This run uses the IHP SG13G2 PDK with a modified .lib file. The gates' delay, capacitance and power values were changed, so the results differ from those of the original IHP SG13G2. The other PDK files (.lef, .gds, wire RC) are unchanged.

`src/rtl/decode_stage.sv`:
```
// Registered NanoMIPS instruction decode stage with valid/ready handshakes,
// a one-bubble load-use interlock, a sticky halt and a saturating retire counter.
//
// state   | meaning
// RUN     | accepting instructions, presenting decoded bundles
// HALT    | a done bundle was taken downstream; frozen until reset
module decode_stage #(
  parameter int RW = 3,
  parameter int DW = 8,
  parameter logic [(2**(RW+1))-1:0] DIR_MASK = 16'hA2AA,
  parameter int CNT_W = 16
) (
  input  logic                 clk,
  input  logic                 rst_n,
  input  logic                 in_valid,
  output logic                 in_ready,
  input  logic [2*RW+2:0]      in_instr,
  output logic                 out_valid,
  input  logic                 out_ready,
  output logic [RW:0]          alu_opcode,
  output logic [RW-1:0]        rs,
  output logic [RW-1:0]        rt,
  output logic [DW-1:0]        immediate,
  output logic [2:0]           reg_data_source,
  output logic                 reg_write,
  output logic                 reg_direction,
  output logic                 mem_read,
  output logic                 mem_write,
  output logic                 select_super_reg,
  output logic                 branch_ready,
  output logic                 branch_not_zero,
  output logic                 branch_lut_set,
  output logic [RW-1:0]        branch_index,
  output logic [RW-1:0]        branch_lut_index,
  output logic                 done,
  output logic                 illegal,
  output logic [CNT_W-1:0]     retired
);

  localparam int IW = 2*RW+3;

  localparam logic [2:0] SRC_ZERO   = 3'd0;
  localparam logic [2:0] SRC_ALU    = 3'd1;
  localparam logic [2:0] SRC_MEM    = 3'd2;
  localparam logic [2:0] SRC_IMM    = 3'd3;
  localparam logic [2:0] SRC_PARITY = 3'd4;

  typedef struct packed {
    logic [RW:0]   alu_opcode;
    logic [RW-1:0] rs;
    logic [RW-1:0] rt;
    logic [DW-1:0] immediate;
    logic [2:0]    src;
    logic          reg_write;
    logic          reg_direction;
    logic          mem_read;
    logic          mem_write;
    logic          select_super_reg;
    logic          branch_ready;
    logic          branch_not_zero;
    logic          branch_lut_set;
    logic [RW-1:0] branch_index;
    logic [RW-1:0] branch_lut_index;
    logic          done;
    logic          illegal;
  } bundle_t;

  typedef enum logic {ST_RUN, ST_HALT} state_t;

  state_t        state;
  bundle_t       q;
  bundle_t       d;
  logic [1:0]    cls;
  logic [RW-1:0] subop;
  logic          is_misc;
  logic          reads_load_rt;
  logic          hazard;

  assign cls     = in_instr[IW-1:IW-2];
  assign subop   = in_instr[2*RW-1:RW];
  assign is_misc = (cls == 2'b10) && in_instr[IW-3];

  always_comb begin
    d = '0;
    case (cls)
      2'b00: begin
        d.alu_opcode       = in_instr[IW-3:RW];
        d.rt               = in_instr[RW-1:0];
        d.src              = SRC_ALU;
        d.reg_write        = 1'b1;
        d.select_super_reg = 1'b1;
        d.reg_direction    = DIR_MASK[in_instr[IW-3:RW]];
      end
      2'b01: begin
        d.rt = in_instr[2*RW-1:RW];
        d.rs = in_instr[RW-1:0];
        if (!in_instr[IW-3]) begin
          d.mem_read      = 1'b1;
          d.reg_write     = 1'b1;
          d.reg_direction = 1'b1;
          d.src           = SRC_MEM;
        end else begin
          d.mem_write = 1'b1;
        end
      end
      2'b10: begin
        if (!in_instr[IW-3]) begin
          d.branch_ready    = 1'b1;
          d.branch_not_zero = in_instr[2*RW-1];
          d.rs              = {1'b0, in_instr[2*RW-2:RW]};
          d.branch_index    = in_instr[RW-1:0];
        end else if (subop == '1) begin
          d.illegal = 1'b1;
        end else if (subop == RW'(0)) begin
          d.reg_write = 1'b1;
        end else if (subop == RW'(1)) begin
          d.reg_write     = 1'b1;
          d.reg_direction = 1'b1;
          d.rt            = in_instr[RW-1:0];
        end else if (subop == RW'(2)) begin
          d.reg_write  = 1'b1;
          d.alu_opcode = (RW+1)'(1);
          d.src        = SRC_ALU;
          d.rt         = in_instr[RW-1:0];
        end else if (subop == RW'(3)) begin
          d.reg_write     = 1'b1;
          d.reg_direction = 1'b1;
          d.src           = SRC_ALU;
          d.rt            = in_instr[RW-1:0];
        end else if (subop == RW'(4)) begin
          d.reg_write = 1'b1;
          d.src       = SRC_PARITY;
        end else if (subop == RW'(5)) begin
          d.done = 1'b1;
        end else if (subop == RW'(6)) begin
          d.branch_lut_set   = 1'b1;
          d.branch_lut_index = in_instr[RW-1:0];
        end
      end
      2'b11: begin
        d.immediate = DW'(in_instr[IW-3:0]);
        d.src       = SRC_IMM;
        d.reg_write = 1'b1;
      end
    endcase
  end

  // Registers the candidate would read that the held load is about to write.
  always_comb begin
    reads_load_rt = 1'b0;
    if (cls == 2'b00)
      reads_load_rt = (d.rt == q.rt);
    else if (d.mem_write)
      reads_load_rt = (d.rs == q.rt) || (d.rt == q.rt);
    else if (d.branch_ready)
      reads_load_rt = (d.rs == q.rt);
    else if (is_misc && subop == RW'(2))
      reads_load_rt = (d.rt == q.rt);
  end

  assign hazard = in_valid && out_valid && q.mem_read && reads_load_rt;

  // Nothing may follow a done bundle, so intake closes as soon as one is held.
  assign in_ready = (state == ST_RUN) && (!out_valid || out_ready) && !hazard
                    && !(out_valid && q.done);

  always_ff @(posedge clk) begin
    if (!rst_n) begin
      state     <= ST_RUN;
      out_valid <= 1'b0;
      q         <= '0;
      retired   <= '0;
    end else begin
      if (out_valid && out_ready && retired != '1)
        retired <= retired + CNT_W'(1);
      case (state)
        ST_RUN: begin
          if (out_valid && out_ready && q.done) begin
            state     <= ST_HALT;
            out_valid <= 1'b0;
          end else if (in_valid && in_ready) begin
            q         <= d;
            out_valid <= 1'b1;
          end else if (out_ready) begin
            out_valid <= 1'b0;
          end
        end
        default: out_valid <= 1'b0;
      endcase
    end
  end

  assign alu_opcode       = q.alu_opcode;
  assign rs               = q.rs;
  assign rt               = q.rt;
  assign immediate        = q.immediate;
  assign reg_data_source  = q.src;
  assign reg_write        = q.reg_write;
  assign reg_direction    = q.reg_direction;
  assign mem_read         = q.mem_read;
  assign mem_write        = q.mem_write;
  assign select_super_reg = q.select_super_reg;
  assign branch_ready     = q.branch_ready;
  assign branch_not_zero  = q.branch_not_zero;
  assign branch_lut_set   = q.branch_lut_set;
  assign branch_index     = q.branch_index;
  assign branch_lut_index = q.branch_lut_index;
  assign done             = q.done;
  assign illegal          = q.illegal;

endmodule

```
`config.mk`:
```
export PLATFORM = ihp-sg13g2
export DESIGN_NAME = decode_stage
export DESIGN_NICKNAME = d
export VERILOG_FILES = /design/src/rtl/decode_stage.sv
export SDC_FILE = /design/constraint.sdc
export NUM_CORES = 1
export LEC_CHECK = 0
export ABC_AREA = 1
export BUFFER_PORTS_ARGS = -buffer_cell sg13g2_buf_2
export CAP_MARGIN = 25
export CORE_ASPECT_RATIO = 1.25
export CORE_UTILIZATION = 55
export CTS_BUF_LIST = sg13g2_buf_8
export CTS_CLUSTER_DIAMETER = 200
export DETAILED_ROUTE_END_ITERATION = 8
export LIB_FILES = /design/modified/sg13g2_stdcell_typ_1p20V_25C.lib
export PLACE_DENSITY = 0.88
export RECOVER_POWER = 50
export SYNTH_ARGS = -nofsm -noshare
export SYNTH_HDL_FRONTEND = slang
export SYNTH_SLANG_ARGS = --single-unit
export TNS_END_PERCENT = 30
```
`constraint.sdc`:
```
create_clock -name clk -period 1.3 [get_ports clk]
set_clock_uncertainty 0.05 [all_clocks]
set_input_delay 0.065 -clock clk [delete_from_list [all_inputs] [get_ports clk]]
set_output_delay 0.065 -clock clk [all_outputs]
set_load 0.02 [all_outputs]
```
`ihp-sg13g2_excerpts/config.mk`:
```
# From ihp-sg13g2/config.mk (excerpt)
# A value set with ?= is a default, which the design's own settings replace.
export DONT_USE_CELLS += \
sg13g2_lgcp_1 \
sg13g2_sighold \
sg13g2_slgcp_1 \
sg13g2_dfrbp_2
export IO_PLACER_V ?= Metal2
export IO_PLACER_H ?= Metal3
export CORE_MARGIN ?= 17.5
export PLACE_DENSITY ?= 0.65
export MIN_ROUTING_LAYER    ?= Metal2
export MAX_ROUTING_LAYER    ?= Metal5
```
`ihp-sg13g2_excerpts/tech.lef`:
```
# From ihp-sg13g2/lef/sg13g2_tech.lef (excerpt)
LAYER Metal1
  TYPE ROUTING ;
  DIRECTION HORIZONTAL ;
  PITCH 0.42 ;
  WIDTH 0.16 ;
END Metal1
LAYER Metal2
  TYPE ROUTING ;
  DIRECTION VERTICAL ;
  PITCH 0.48 ;
  WIDTH 0.20 ;
END Metal2
LAYER Metal3
  TYPE ROUTING ;
  DIRECTION HORIZONTAL ;
  PITCH 0.42 ;
  WIDTH 0.20 ;
END Metal3
LAYER Metal4
  TYPE ROUTING ;
  DIRECTION VERTICAL ;
  PITCH 0.48 ;
  WIDTH 0.20 ;
END Metal4
LAYER Metal5
  TYPE ROUTING ;
  DIRECTION HORIZONTAL ;
  PITCH 0.42 ;
  WIDTH 0.20 ;
END Metal5
# From ihp-sg13g2/lef/sg13g2_stdcell.lef (excerpt)
SITE CoreSite
  CLASS CORE ;
  SIZE 0.48 BY 3.78 ;
END CoreSite
```
`ihp-sg13g2_excerpts/setRC.tcl`:
```
# From ihp-sg13g2/setRC.tcl (excerpt)
# kohm/um and pF/um, for estimates until the routed wires are extracted.
set_layer_rc -layer Metal2 -resistance 2.53519E-03 -capacitance 1.69121E-04
set_layer_rc -layer Metal3 -resistance 1.54329E-03 -capacitance 1.82832E-04
set_layer_rc -layer Metal4 -resistance 6.31424E-04 -capacitance 1.66454E-04
set_layer_rc -layer Metal5 -resistance 6.84051E-04 -capacitance 8.57431E-05
set_wire_rc -signal -resistance 2.07259E-03 -capacitance 1.73072E-04
set_wire_rc -clock -resistance 2.48603E-03 -capacitance 1.44812E-04
```
`ihp-sg13g2_excerpts/modified/cells.lib`:
```
/* modified .lib (not the original values) */
/* Excerpt of the modified library that the flow read. Cells: for some kinds of gate, the type with
   the most total area after synthesis of the first run. It also covers part of the worst setup path
   after synthesis of the first run. Some of that path's arcs have their delay table, with only the
   index points near the path's slews and loads. The other tables are samples, cut to their first
   index points. Everything else is left out. */
/* /design/modified/sg13g2_stdcell_typ_1p20V_25C.lib (modified) */
library (sg13g2_stdcell_typ_1p20V_25C) {
  delay_model : table_lookup;
  capacitive_load_unit (1,pf);
  leakage_power_unit : "1pW";
  time_unit : "1ns";
  voltage_unit : "1V";
  nom_voltage : 1.2;
  power_lut_template (POWER_7x7ds1) {
    variable_1 : input_transition_time;
    variable_2 : total_output_net_capacitance;
  }
  lu_table_template (TIMING_DELAY_7x7ds1) {
    variable_1 : input_net_transition;
    variable_2 : total_output_net_capacitance;
  }
  power_lut_template (passive_POWER_7x1ds1) {
    variable_1 : input_transition_time;
  }
  cell (sg13g2_a21oi_1) {
    area : 9.072;
    cell_leakage_power : 111.043;
    pin (Y) {
      direction : "output";
      function : "!((A1*A2)+B1)";
      timing () {
        related_pin : "A1";
        timing_sense : negative_unate;
        timing_type : combinational;
        cell_rise (TIMING_DELAY_7x7ds1) {
          index_1 ("0.0186, 0.0966, 0.174");
          index_2 ("0.001, 0.0234");
          values ( \
            "0.0379973, 0.144749", \
            "0.0588447, 0.171041", \
            "0.0702566, 0.193146" \
          );
        }
      }
    }
    pin (A1) {
      direction : "input";
      capacitance : 0.0036167;
      rise_capacitance : 0.0035831;
      fall_capacitance : 0.0036503;
    }
    pin (A2) {
      direction : "input";
      capacitance : 0.00365939;
      rise_capacitance : 0.00371498;
      fall_capacitance : 0.00360379;
    }
    pin (B1) {
      direction : "input";
      capacitance : 0.00345395;
      rise_capacitance : 0.00353856;
      fall_capacitance : 0.00336935;
    }
  }
  cell (sg13g2_and3_1) {
    area : 12.7008;
    cell_leakage_power : 145.195;
    pin (X) {
      direction : "output";
      function : "(A*B*C)";
      timing () {
        related_pin : "A";
        timing_sense : positive_unate;
        timing_type : combinational;
        cell_rise (TIMING_DELAY_7x7ds1) {
          index_1 ("0.0186, 0.0966");
          index_2 ("0.001, 0.0234");
          values ( \
            "0.0593343, 0.109235", \
            "0.080322, 0.13056" \
          );
        }
      }
    }
    pin (A) {
      direction : "input";
      capacitance : 0.00299215;
      rise_capacitance : 0.00298375;
      fall_capacitance : 0.00300054;
    }
    pin (B) {
      direction : "input";
      capacitance : 0.002967;
      rise_capacitance : 0.00301671;
      fall_capacitance : 0.0029173;
    }
    pin (C) {
      direction : "input";
      capacitance : 0.00297653;
      rise_capacitance : 0.0030404;
      fall_capacitance : 0.00291265;
    }
  }
  cell (sg13g2_buf_4) {
    area : 14.5152;
    pin (X) {
      direction : "output";
      function : "A";
      timing () {
        related_pin : "A";
        timing_sense : positive_unate;
        timing_type : combinational;
        cell_fall (TIMING_DELAY_7x7ds1) {
          index_1 ("0.0186, 0.0966");
          index_2 ("0.001, 0.0936, 0.156");
          values ( \
            "0.0680646, 0.138044, 0.176644", \
            "0.108831, 0.17991, 0.218681" \
          );
        }
      }
    }
    pin (A) {
      direction : "input";
      capacitance : 0.00307278;
      rise_capacitance : 0.00320314;
      fall_capacitance : 0.00294244;
    }
  }
  cell (sg13g2_buf_8) {
    area : 23.5872;
    cell_leakage_power : 422.541;
    pin (X) {
      direction : "output";
      function : "A";
    }
    pin (A) {
      direction : "input";
      capacitance : 0.0071096;
      rise_capacitance : 0.00722835;
      fall_capacitance : 0.00699086;
    }
  }
  cell (sg13g2_dfrbpq_1) {
    area : 48.9888;
    cell_leakage_power : 500.306;
    pin (Q) {
      direction : "output";
      function : "IQ";
      timing () {
        related_pin : "CLK";
        timing_sense : non_unate;
        timing_type : rising_edge;
        cell_rise (TIMING_DELAY_7x7ds1) {
          index_1 ("0.0186, 0.0966");
          index_2 ("0.0234, 0.039, 0.0648");
          values ( \
            "0.163951, 0.196005, 0.249189", \
            "0.192179, 0.224319, 0.277238" \
          );
        }
      }
    }
    pin (CLK) {
      direction : "input";
      capacitance : 0.00304665;
      rise_capacitance : 0.00326629;
      fall_capacitance : 0.0027904;
      internal_power () {
        rise_power (passive_POWER_7x1ds1) {
          index_1 ("0.0186, 0.0966");
          values ( \
            "0.00695948, 0.00671611" \
          );
        }
      }
    }
    pin (D) {
      direction : "input";
      capacitance : 0.00156158;
      rise_capacitance : 0.00155048;
      fall_capacitance : 0.00157269;
    }
    pin (RESET_B) {
      direction : "input";
      capacitance : 0.00559533;
      rise_capacitance : 0.00560625;
      fall_capacitance : 0.00558622;
    }
    ff (IQ,IQN) {
      clear : "RESET_B'";
      clocked_on : "CLK";
      next_state : "D";
    }
  }
  cell (sg13g2_inv_1) {
    area : 5.4432;
    cell_leakage_power : 52.9227;
    pin (Y) {
      direction : "output";
      function : "!(A)";
      timing () {
        related_pin : "A";
        timing_sense : negative_unate;
        timing_type : combinational;
        cell_rise (TIMING_DELAY_7x7ds1) {
          index_1 ("0.0186, 0.0966, 0.174");
          index_2 ("0.001, 0.0234, 0.039");
          values ( \
            "0.0183026, 0.0755582, 0.114042", \
            "0.0354517, 0.113367, 0.153384", \
            "0.0440188, 0.143317, 0.188001" \
          );
        }
      }
    }
    pin (A) {
      direction : "input";
      capacitance : 0.00246601;
      rise_capacitance : 0.00251051;
      fall_capacitance : 0.00242151;
    }
  }
  cell (sg13g2_nand2_1) {
    area : 7.2576;
    cell_leakage_power : 44.6851;
    pin (Y) {
      direction : "output";
      function : "!(A*B)";
      timing () {
        related_pin : "A";
        timing_sense : negative_unate;
        timing_type : combinational;
        cell_fall (TIMING_DELAY_7x7ds1) {
          index_1 ("0.0186, 0.0966");
          index_2 ("0.001, 0.0234, 0.039");
          values ( \
            "0.019597, 0.0806923, 0.122124", \
            "0.0344053, 0.107639, 0.149615" \
          );
        }
      }
      internal_power () {
        related_pin : "B";
        rise_power (POWER_7x7ds1) {
          index_1 ("0.0186, 0.0966");
          index_2 ("0.001, 0.0234");
          values ( \
            "0.00157288, 0.00169185", \
            "0.00144987, 0.00158208" \
          );
        }
      }
    }
    pin (A) {
      direction : "input";
      capacitance : 0.0026262;
      rise_capacitance : 0.00266415;
      fall_capacitance : 0.00258824;
    }
    pin (B) {
      direction : "input";
      capacitance : 0.00271009;
      rise_capacitance : 0.00281739;
      fall_capacitance : 0.00260278;
    }
  }
  cell (sg13g2_nand2_2) {
    area : 10.8864;
    pin (Y) {
      direction : "output";
      function : "!(A*B)";
      timing () {
        related_pin : "B";
        timing_sense : negative_unate;
        timing_type : combinational;
        cell_fall (TIMING_DELAY_7x7ds1) {
          index_1 ("0.0966, 0.174");
          index_2 ("0.001, 0.0468, 0.078");
          values ( \
            "0.0372811, 0.110599, 0.154285", \
            "0.0459721, 0.131107, 0.176771" \
          );
        }
      }
    }
    pin (A) {
      direction : "input";
      capacitance : 0.00508837;
      rise_capacitance : 0.00517264;
      fall_capacitance : 0.00500412;
    }
    pin (B) {
      direction : "input";
      capacitance : 0.00519895;
      rise_capacitance : 0.0054166;
      fall_capacitance : 0.00498129;
    }
  }
  cell (sg13g2_nor2_1) {
    area : 7.2576;
    cell_leakage_power : 45.6079;
    pin (Y) {
      direction : "output";
      function : "!(A+B)";
      internal_power () {
        related_pin : "B";
        rise_power (POWER_7x7ds1) {
          index_1 ("0.0186, 0.0966, 0.174");
          index_2 ("0.001, 0.0234, 0.039");
          values ( \
            "0.00191086, 0.00226826, 0.00227041", \
            "0.0018395, 0.00205158, 0.00208197", \
            "0.00197131, 0.00203266, 0.00204895" \
          );
        }
      }
    }
    pin (A) {
      direction : "input";
      capacitance : 0.00249336;
      rise_capacitance : 0.00246999;
      fall_capacitance : 0.00251673;
    }
    pin (B) {
      direction : "input";
      capacitance : 0.00239363;
      rise_capacitance : 0.00245407;
      fall_capacitance : 0.00233318;
    }
  }
  cell (sg13g2_nor2_2) {
    area : 10.8864;
    pin (Y) {
      direction : "output";
      function : "!(A+B)";
      timing () {
        related_pin : "B";
        timing_sense : negative_unate;
        timing_type : combinational;
        cell_rise (TIMING_DELAY_7x7ds1) {
          index_1 ("0.0186, 0.0966");
          index_2 ("0.001, 0.0234");
          values ( \
            "0.0211214, 0.0675357", \
            "0.0350777, 0.0906046" \
          );
        }
      }
    }
    pin (A) {
      direction : "input";
      capacitance : 0.00475872;
      rise_capacitance : 0.00472123;
      fall_capacitance : 0.00479621;
    }
    pin (B) {
      direction : "input";
      capacitance : 0.00459554;
      rise_capacitance : 0.00471592;
      fall_capacitance : 0.00447516;
    }
  }
  cell (sg13g2_nor3_2) {
    area : 16.3296;
    pin (Y) {
      direction : "output";
      function : "!(A+B+C)";
      timing () {
        related_pin : "C";
        timing_sense : negative_unate;
        timing_type : combinational;
        cell_rise (TIMING_DELAY_7x7ds1) {
          index_1 ("0.0186, 0.0966, 0.174");
          index_2 ("0.001, 0.0468");
          values ( \
            "0.0314826, 0.172398", \
            "0.0472786, 0.192331", \
            "0.0569779, 0.213145" \
          );
        }
      }
    }
    pin (A) {
      direction : "input";
      capacitance : 0.00472295;
      rise_capacitance : 0.00466901;
      fall_capacitance : 0.00477689;
    }
    pin (B) {
      direction : "input";
      capacitance : 0.00471648;
      rise_capacitance : 0.00471512;
      fall_capacitance : 0.00471782;
    }
    pin (C) {
      direction : "input";
      capacitance : 0.00456892;
      rise_capacitance : 0.00470938;
      fall_capacitance : 0.00442844;
    }
  }
  cell (sg13g2_o21ai_1) {
    area : 9.072;
    cell_leakage_power : 79.7832;
    pin (Y) {
      direction : "output";
      function : "!((A1+A2)*B1)";
      timing () {
        related_pin : "A1";
        timing_sense : negative_unate;
        timing_type : combinational;
        cell_rise (TIMING_DELAY_7x7ds1) {
          index_1 ("0.0186, 0.0966");
          index_2 ("0.001, 0.0234");
          values ( \
            "0.0768677, 0.257171", \
            "0.109651, 0.294437" \
          );
        }
      }
    }
    pin (A1) {
      direction : "input";
      capacitance : 0.00418072;
      rise_capacitance : 0.00429558;
      fall_capacitance : 0.00406586;
    }
    pin (A2) {
      direction : "input";
      capacitance : 0.00414234;
      rise_capacitance : 0.00437415;
      fall_capacitance : 0.00391054;
    }
    pin (B1) {
      direction : "input";
      capacitance : 0.00397994;
      rise_capacitance : 0.00409153;
      fall_capacitance : 0.00386835;
    }
  }
  cell (sg13g2_tiehi) {
    area : 7.2576;
    cell_leakage_power : 28.4524;
    pin (L_HI) {
      direction : "output";
      function : "1";
    }
  }
  cell (sg13g2_xnor2_1) {
    area : 14.5152;
    cell_leakage_power : 142.18;
    pin (Y) {
      direction : "output";
      function : "!(A^B)";
      timing () {
        related_pin : "A";
        timing_sense : non_unate;
        timing_type : combinational;
        cell_rise (TIMING_DELAY_7x7ds1) {
          index_1 ("0.0186, 0.0966");
          index_2 ("0.001, 0.0234, 0.039");
          values ( \
            "0.0364454, 0.124898, 0.185152", \
            "0.0548983, 0.146451, 0.206949" \
          );
        }
      }
    }
    pin (A) {
      direction : "input";
      capacitance : 0.00590288;
      rise_capacitance : 0.00593773;
      fall_capacitance : 0.00586803;
    }
    pin (B) {
      direction : "input";
      capacitance : 0.00534273;
      rise_capacitance : 0.00536509;
      fall_capacitance : 0.00532036;
    }
  }
}
```
The following results are with the modified .lib, not the original.
-- Yosys cells after proc, flatten, opt, wreduce, memory -nomap -nowiden
Memories as Yosys holds them, arrays and structs flattened.
Cells that the tools add are included.
- magnitude comparators: 1
- $add $sub $neg: 1
- reduce and logical (&&, ||, !) cells: 23
- bitwise logic cells: 3
- multiplexer cells: 66
- equality and inequality tests: 13
- operators by type and width (cell ; count):
    $mux 4 ; 9
    $mux 3 ; 11
    $mux 1 ; 31
    $mux 5 ; 4
    $add 16x1->16 const B ; 1
    $ne 16x16->1 const B ; 1
    $pmux 4 s4 ; 1
    $logic_and 1x1->1 ; 13
    $eq 3x3->1 const B ; 4
    $mux 11 ; 1
    $pmux 3 s3 ; 1
    $mux 2 ; 4
    $pmux 4 s2 ; 1
    $mux 7 ; 1
    $eq 3x2->1 const B ; 2
    $eq 3x3->1 ; 2
    $pmux 3 s2 ; 1
    $lt 4x5->1 const B ; 1
    $eq 2x2->1 const B ; 2
    $eq 3x1->1 const B ; 1
    $logic_not 1->1 ; 3
    $logic_not 3->1 ; 1
    $not 1->1 ; 3
    $pmux 1 s3 ; 1
    6 further kinds ; 7
- register bits: 55
- bits in read-only memories: 16
- input bits: 13
- word-level logic and storage cells: 128
- output and inout bits: 55
- memories kept: 1
- memories (memory ; depth ; bits a word ; rd ports ; clocked after Yosys merged registers in ; wr ports ; RTL line ; RTL):
    (name not given) ; 16 ; 1 ; 1 ; 0 ; 0 ; 92 ; d.reg_direction = DIR_MASK[in_instr[IW-3:RW]];

-- Longest topological paths before layout
Gate-level depths: netlist of the first run.
- word-level depth: 20
- mapped depth: 17
- gate-level depth less buffers: 16

-- Least setup slack after synthesis of the first run
No wires, ideal clock.
- path type: register to register
- from: register retired[1]
- to: register retired[1]
- arrival: 0.977 ns
- period minus slack after synthesis: 1.112 ns
- buffers on the path: 2
- library setup time: 0.085 ns
- data required time: 1.165 ns
- stages on the path, launching flop included: 13
- path slack: 0.188 ns
- cells stage by stage: dfrbpq_1 > nand2_2 > nor3_2 > nand4_1 > nor3_2 > nand4_1 > nor3_2 > nand3_1 > buf_4 > buf_8 > nand3_1 > nand2_1 > nor2_2
- longest elaborated chain between the ends: 2
- elaborated cells between the ends (all ways): 3
- those cells by class: 1 x add/sub; 1 x eq/ne; 1 x reduce/logical
- ends and longest elaborated chain (what ; RTL line ; RTL):
    from (decl) ; 37 ; output logic [CNT_W-1:0] retired
    from (signal assigned) ; 175 ; retired <= retired + CNT_W'(1);
    parallel branches: the longest is 2 deep, another holds $add 16x1->16 ; - ;
Parallel ways; which one is timed is not known.
A chain may end at the register's enable or synchronous reset.

-- Worst setup path after layout of the first run
- from: register retired[0]
- to: register retired[2]
The elaborated chain is that of the path after synthesis.

-- Cells and area after synthesis of the first run, for the excerpt's cell types
- instances and area (library cell ; count ; area of all instances (µm²)):
    dfrbpq_1 ; 54 ; 2645.4
    nor2_1 ; 115 ; 834.6
    nand2_1 ; 61 ; 442.7
    xnor2_1 ; 12 ; 174.2
    inv_1 ; 29 ; 157.9
    buf_8 ; 6 ; 141.5
    nor2_2 ; 11 ; 119.8
    nor3_2 ; 4 ; 65.3
    a21oi_1 ; 5 ; 45.4
    nand2_2 ; 2 ; 21.8
    o21ai_1 ; 2 ; 18.1
    buf_4 ; 1 ; 14.5
    and3_1 ; 1 ; 12.7
    tiehi ; 1 ; 7.3
    other types (14) ; 113 ; 1021.5
    all cells ; 417 ; 5722.6

-- Cell delays on the worst setup path before layout of the first run
No wires, ideal clock.
- path type: register to register
- clock arrival at the launching flip-flop: 0.0000 ns
- arcs (library cell ; pins ; transitions ; slew at the input (ns) ; fanout ; load capacitance (pF) ; cell delay (ns)):
    dfrbpq_1 ; CLK -> Q ; rise -> rise ; 0.0000 ; 4 ; 0.0332 ; 0.1774
    nand2_2 ; B -> Y ; rise -> fall ; 0.1055 ; 3 ; 0.0121 ; 0.0564
    nor3_2 ; C -> Y ; fall -> rise ; 0.0404 ; 3 ; 0.0107 ; 0.0659
    nand4_1 ; A -> Y ; rise -> fall ; 0.0714 ; 3 ; 0.0121 ; 0.1078
    nor3_2 ; C -> Y ; fall -> rise ; 0.1117 ; 3 ; 0.0110 ; 0.0813
    nand4_1 ; A -> Y ; rise -> fall ; 0.0793 ; 4 ; 0.0114 ; 0.1063
    nor3_2 ; C -> Y ; fall -> rise ; 0.1075 ; 3 ; 0.0098 ; 0.0770
    nand3_1 ; A -> Y ; rise -> fall ; 0.0744 ; 1 ; 0.0029 ; 0.0486
    buf_4 ; A -> X ; fall -> fall ; 0.0383 ; 5 ; 0.0198 ; 0.0926
    buf_8 ; A -> X ; fall -> fall ; 0.0334 ; 10 ; 0.0259 ; 0.0860
    nand3_1 ; A -> Y ; fall -> rise ; 0.0280 ; 1 ; 0.0027 ; 0.0217
    nand2_1 ; A -> Y ; rise -> fall ; 0.0288 ; 1 ; 0.0045 ; 0.0313
    nor2_2 ; B -> Y ; fall -> rise ; 0.0331 ; 1 ; 0.0016 ; 0.0249
- arrival: 0.9770 ns
- data required time: 1.1647 ns
- path slack: 0.1877 ns

The following results are with the modified .lib, not the original.
==> run metrics, run 1 <==
Final Hold Vio Count 0; Sink Count 54; gpl congestion 0.5003; max-fanout violation count 0; WL final 12.06 mm; Max Cap Viol 0; Placed Instances 548; Routed Antenna Nets 0; WL Metal3 4.810 mm; share of cells above drive strength 1 7.570%; Root Buffer buf_8; number of nets in the layout 581; DR pass1 iterations 4; max reg flops 16; post-DP HPWL 9.391 mm; core footprint 9945 µm²; # diodes 0; H-tree Lvls 3; Worst-Skew Late Latency 190 ps; average instance area after synthesis 13.72 µm²; r2r startpoint retired[0]; largest family of logic cells by synthesized area simple AND/OR/NAND/NOR gates; simple-gate area share of the yosys netlist 41.85%; CTS Buffer Depth 2; Routed WL per cell 21.23 µm; Routed Metal2 length 6.524 mm; Seq/Total Area, Yosys 46.23%; YS warnings 1; initial antenna violation count 0; fin crit period 1246 ps; CP max FO 7; initial DRC count 198; leak pwr 124.4 nW; Largest Register retired; Die W 126.2 µm; synthesized area 5723 µm²; number of remaining DRC errors 0; critical path data required time 1360 ps; CP arrival 1300 ps; Compound-Gate Fraction of Synth Area 1.553%; final setup TNS 0 ps; GRT Total Usage 8.961%; vias after detailed routing 3038; Non-Filler Instances 568; actual slew at the worst max-slew pin 171.9 ps; Final WS setup 54.28 ps; GRT overflow 0; post-synthesis xor/xnor area fraction 3.044%; final worst path period share 95.82%; Starting Density 57.54%; Synth cell types 28; synthesized instance count 417; worst vdd ir 4.201 mV; power per cell area 400.4 nW/µm²; multiplexer area fraction after synthesis 0%; final core utilization 69.26%; total power 2.758 mW; WL Metal4 721 µm; CP Class reg -> reg; Port Buffers 66; Fmax 802.8 MHz; CTS Buf Count 9; Worst Hold Class in -> reg; Via-to-Cell Ratio 5.349; CTS tree built; Final Setup Violations 0; min-delay src out_ready; Area Growth Syn to Fin 20.36%; number of global-route vias before repair 2877; Tapcells 0; largest net degree at the start of global routing 9; startpoint types register; Ports 68; Final Slew Violations 0; crit path from retired[0]; # rows 29; Die Height 149.0 µm; crit path capture type register; Yosys reg bits 54; outcome finished clean; clock-pin slew on the worst setup and hold paths 30 ps; pre-CTS setup slack 55.11 ps; first-pass GRT wire length 18.46 mm; Slew headroom 93.14%; Die Footprint 18810 µm²
synth_stat cells:
master	n	area, µm²
nor3_1	25	226.8
a221oi_1	1	14.52
buf_4	1	14.52
tielo	1	7.258
nor2_1	115	834.6
nand2_2	2	21.77
a21oi_1	5	45.36
nand3b_1	1	12.70
buf_8	6	141.5
buf_2	2	18.14
buf_1	7	50.80
nor2b_1	35	317.5
dfrbpq_1	54	2645
xnor2_1	12	174.2
nor2_2	11	119.8
nand2_1	61	442.7
tiehi	1	7.258
inv_2	3	21.77
and3_1	1	12.70
nand3_1	26	235.9
a22oi_1	1	10.85
nor4_1	1	10.89
inv_1	29	157.9
and2_1	1	9.072
nand4_1	2	21.77
nor3_2	4	65.32
o21ai_1	2	18.14
nand2b_1	7	63.50
logic make-up (layout without fill, tap and decap cells):
family,count (synthesis),in the layout
DFF,54,54
AOI/OAI and AO/OA,9,9
buffers and inverters,48,146
xor gates and xnor gates,12,12
other,2,55
and+or+nand+nor,292,292
metal layers:
| metal | GRT usage (%) | vias up | share of wire [%] |
|---|---|---|---|
| Metal5 | 0 | - | 0 |
| Metal1 | - | 1590 | - |
| Metal4 | 0.1272 | 0 | 6.0 |
| Metal3 | 12.16 | 111 | 40 |
| Metal2 | 25.25 | 1337 | 54 |
worst max-delay path: stages, from the launching register on:
cell and delay, ps:
dfrbpq_1 160, nand2_2 50, nor3_2 70, nand4_1 90
nor3_2 90, nand4_1 140, nor3_2 110, nand3_1 110
nand2_2 60, inv_2 50, buf_1 100, nor2_1 60
nor2_2 30
through the flow:
stage	instance area (µm²)	hold WS, ps
floorplan	6107	112.1
global route	6887	26.50
finish	6887	28.46
CTS	6924	18.69
global placement	6684	150.0
detailed placement	6684	152.6
cell type report:
class,instances,area [µm²]
clock buffer,9,212.3
clock inverter,2,10.89
fill,522,3057
inverter,32,179.6
multi-input combinational,313,2658
sequential,54,2645
tie,55,399.2
timing repair buffer,103,782.0
where the power goes:
group          switching, mW  internal, mW
clock network          0.413         0.416
registers             0.0409          1.48
logic                  0.279         0.125
total                  0.733          2.02
what timing repair did:
action                                 4_1_cts  5_1_grt
setup endpoints to repair                    0       13
setup buffers                                0        8
endpoints found under the hold margin        4        0
resized for setup                            0        1
hold buffers                                 1        0
cell usage in the layout, fill, tap and decap left out, types with 3 or more instances in the layout:
| cell | count |
|---|---|
| a21oi_1 | 5 |
| inv_1 | 31 |
| xnor2_1 | 12 |
| nor2_1 | 115 |
| buf_8 | 9 |
| dfrbpq_1 | 54 |
| nor2_2 | 11 |
| nand2b_1 | 7 |
| buf_1 | 88 |
| inv_2 | 3 |
| buf_2 | 14 |
| nor3_1 | 25 |
| tiehi | 54 |
| nor3_2 | 4 |
| nand2_1 | 61 |
| nand3_1 | 26 |
| nor2b_1 | 35 |
final timing paths:
path | to | slack (ps) | depth (start not counted)
setup / recovery | retired[2] | 50 | 12
hold / removal | out_valid | 30 | 3
setup reg to reg | retired[2] | 50 | 12
hold reg to reg | immediate[0] | 160 | 2
(Power assumes the default switching activity.)
==> run 2, diff against run 1 <==
Settings changed: ABC_AREA 1 to 0.
The following results are with the modified .lib, not the original.
==> run metrics, run 2 <==
outcome finished clean; Yosys reg bits 54; GRT overflow 0; number of remaining DRC errors 0; Starting Density 56.76%; Max Cap Viol 0; fin crit period 1175 ps; post-CTS sizing 0; CTS Buffer Depth 2; combinational power share 10.7%; Root Buffer buf_8; P_int 1.952 mW; most frequent cells in the layout buf_1, dfrbpq_1, tiehi, nor2_1, and2_1; leak pwr 136.5 nW; synthesized instance count 323; FF/Latch Area 2645 µm²; YS warnings 1; area leader, netlist dfrbpq_1; Post-synth top cells dfrbpq_1, nor2_1, and2_1, mux2_1, nand2_1; Tapcells 0; clock-pin slew on the worst setup and hold paths 30 ps; Final Hold Vio Count 0; Seq/Total Area, Yosys 47.37%; fill count 509; Final WS setup 125.1 ps; # diodes 0; area of the multi-input gates 2524 µm²; synthesized area 5585 µm²; CP arrival 1230 ps; vias after detailed routing 2541; post-synth top area share 47.37%; first-pass GRT wire length 16.83 mm; Port Buffers 66; Fmax 851.2 MHz; Die Footprint 18480 µm²; pre-CTS setup slack -51.10 ps; GRT Total Usage 8.360%; crit path capture type register; max reg flops 16; Largest Register retired; commonest register cell after synthesis dfrbpq_1; CTS Hold Bufs 0; sequential power share 57.7%; share of cells above drive strength 1 6.210%; initial DRC count 150; Clock Power Share 31.5%; WL final 10.57 mm; final core utilization 67.16%; final worst path period share 90.37%; DR pass1 iterations 4; number of nets in the layout 480; actual slew at the worst max-slew pin 307.1 ps; final setup TNS 0 ps; commonest non-fill, non-tap cell in the layout buf_1; Ports 68; Via-to-Cell Ratio 5.441; average instance area after synthesis 17.29 µm²; Die W 125.1 µm; worst vdd ir 3.918 mV; startpoint types input port; # rows 29; Post-CTS Setup Repair Bufs 0; most common cell in the netlist dfrbpq_1; NetSw 575.4 µW; Final Slew Violations 0; core footprint 9839 µm²; Slew headroom 87.75%; Area Growth Syn to Fin 18.32%; post-DP HPWL 8.509 mm; Routed WL per cell 22.64 µm; Worst Hold Class in -> reg; sw frac 22.76%; number of global-route vias before repair 2552; total power 2.528 mW; Sink Count 54; Worst-Skew Late Latency 190 ps; CP Class in -> reg; power per cell area 382.5 nW/µm²; RSZ-0062 raised after global routing false; initial antenna violation count 0; H-tree Lvls 3; max-fanout violation count 0; critical path data required time 1350 ps; gpl congestion 0.5190; Final Setup Violations 0; Synth cell types 31; Routed Antenna Nets 0; ranking of synthesized cells by area dfrbpq_1, mux2_1, nor2_1; CTS tree built; largest net degree at the start of global routing 9; Die Height 147.7 µm; CTS Buf Count 9; CP max FO 8
[run 2: cell count changes after synthesis, sizes merged, moves of 19 or more]
| cell | change |
|---|---|
| nor2 | -77 |
| mux2 | +38 |
| and2 | +38 |
| nand3 | -19 |
| nand2 | -42 |
| nor2b | -29 |
[run 2: per-stage QoR]
step | std cells | area, µm² | hold WS, ps
final | 467 | 6608 | 16.65
after global routing | 467 | 6608 | 17.87
after global placement | 456 | 6483 | 153.1
after CTS | 467 | 6706 | 10.42
after floorplan | 376 | 5969 | 112.2
after detailed placement | 456 | 6483 | 161.1
[run 2: path summary, 6_finish.rpt]
path	end	cells after the start	slack [ps]	from
setup / recovery	select_super_reg	9	130	in_instr[7]
hold / removal	out_valid	3	20	out_ready
setup reg to reg	select_super_reg	7	170	rt[2]
hold reg to reg	retired[6]	2	170	retired[6]
[run 2: cell families after synthesis]
family,count (synthesis),share of synthesized area [%]
buffers and inverters,32,7.180
XOR/XNOR,16,4.159
flip-flops,54,47.37
AO/OA/AOI/OAI,25,4.383
other,2,0.2599
multiplexers,38,12.35
AND/OR/NAND/NOR,156,24.30
[run 2: final cells by class]
cell class	count	area share [%]
clock inverter	2	0.1647
multi-input combinational	235	38.19
timing repair buffer	98	11.20
clock buffer	9	3.213
inverter	14	1.153
tie	55	6.041
sequential	54	40.03
[run 2: power groups by stage]
| stage | clock network [mW] | registers [mW] | logic (mW) |
|---|---|---|---|
| finish | 0.797 | 1.46 | 0.272 |
| global route | 0.889 | 1.46 | 0.300 |
| CTS | 0.816 | 1.46 | 0.274 |
| detailed placement | 0 | 1.47 | 0.271 |
| global placement | 0 | 1.47 | 0.266 |
| floorplan | 0 | 1.49 | 0.194 |
[run 2: layer usage]
metal | wire length, µm | GRT usage (%) | vias to the layer above
Metal3 | 4343 | 11.52 | 60
Metal5 | 0 | 0 | -
Metal1 | - | - | 1353
Metal2 | 5923 | 23.32 | 1128
Metal4 | 304 | 0.1812 | 0
[run 2: worst max-delay path, cell delays in order]
cell and delay, ps:
buf_2 100, nor2b_2 110, nand2_1 50, o21ai_1 120
a21oi_1 70, or4_1 250, nand4_1 90, buf_2 200
mux2_1 170
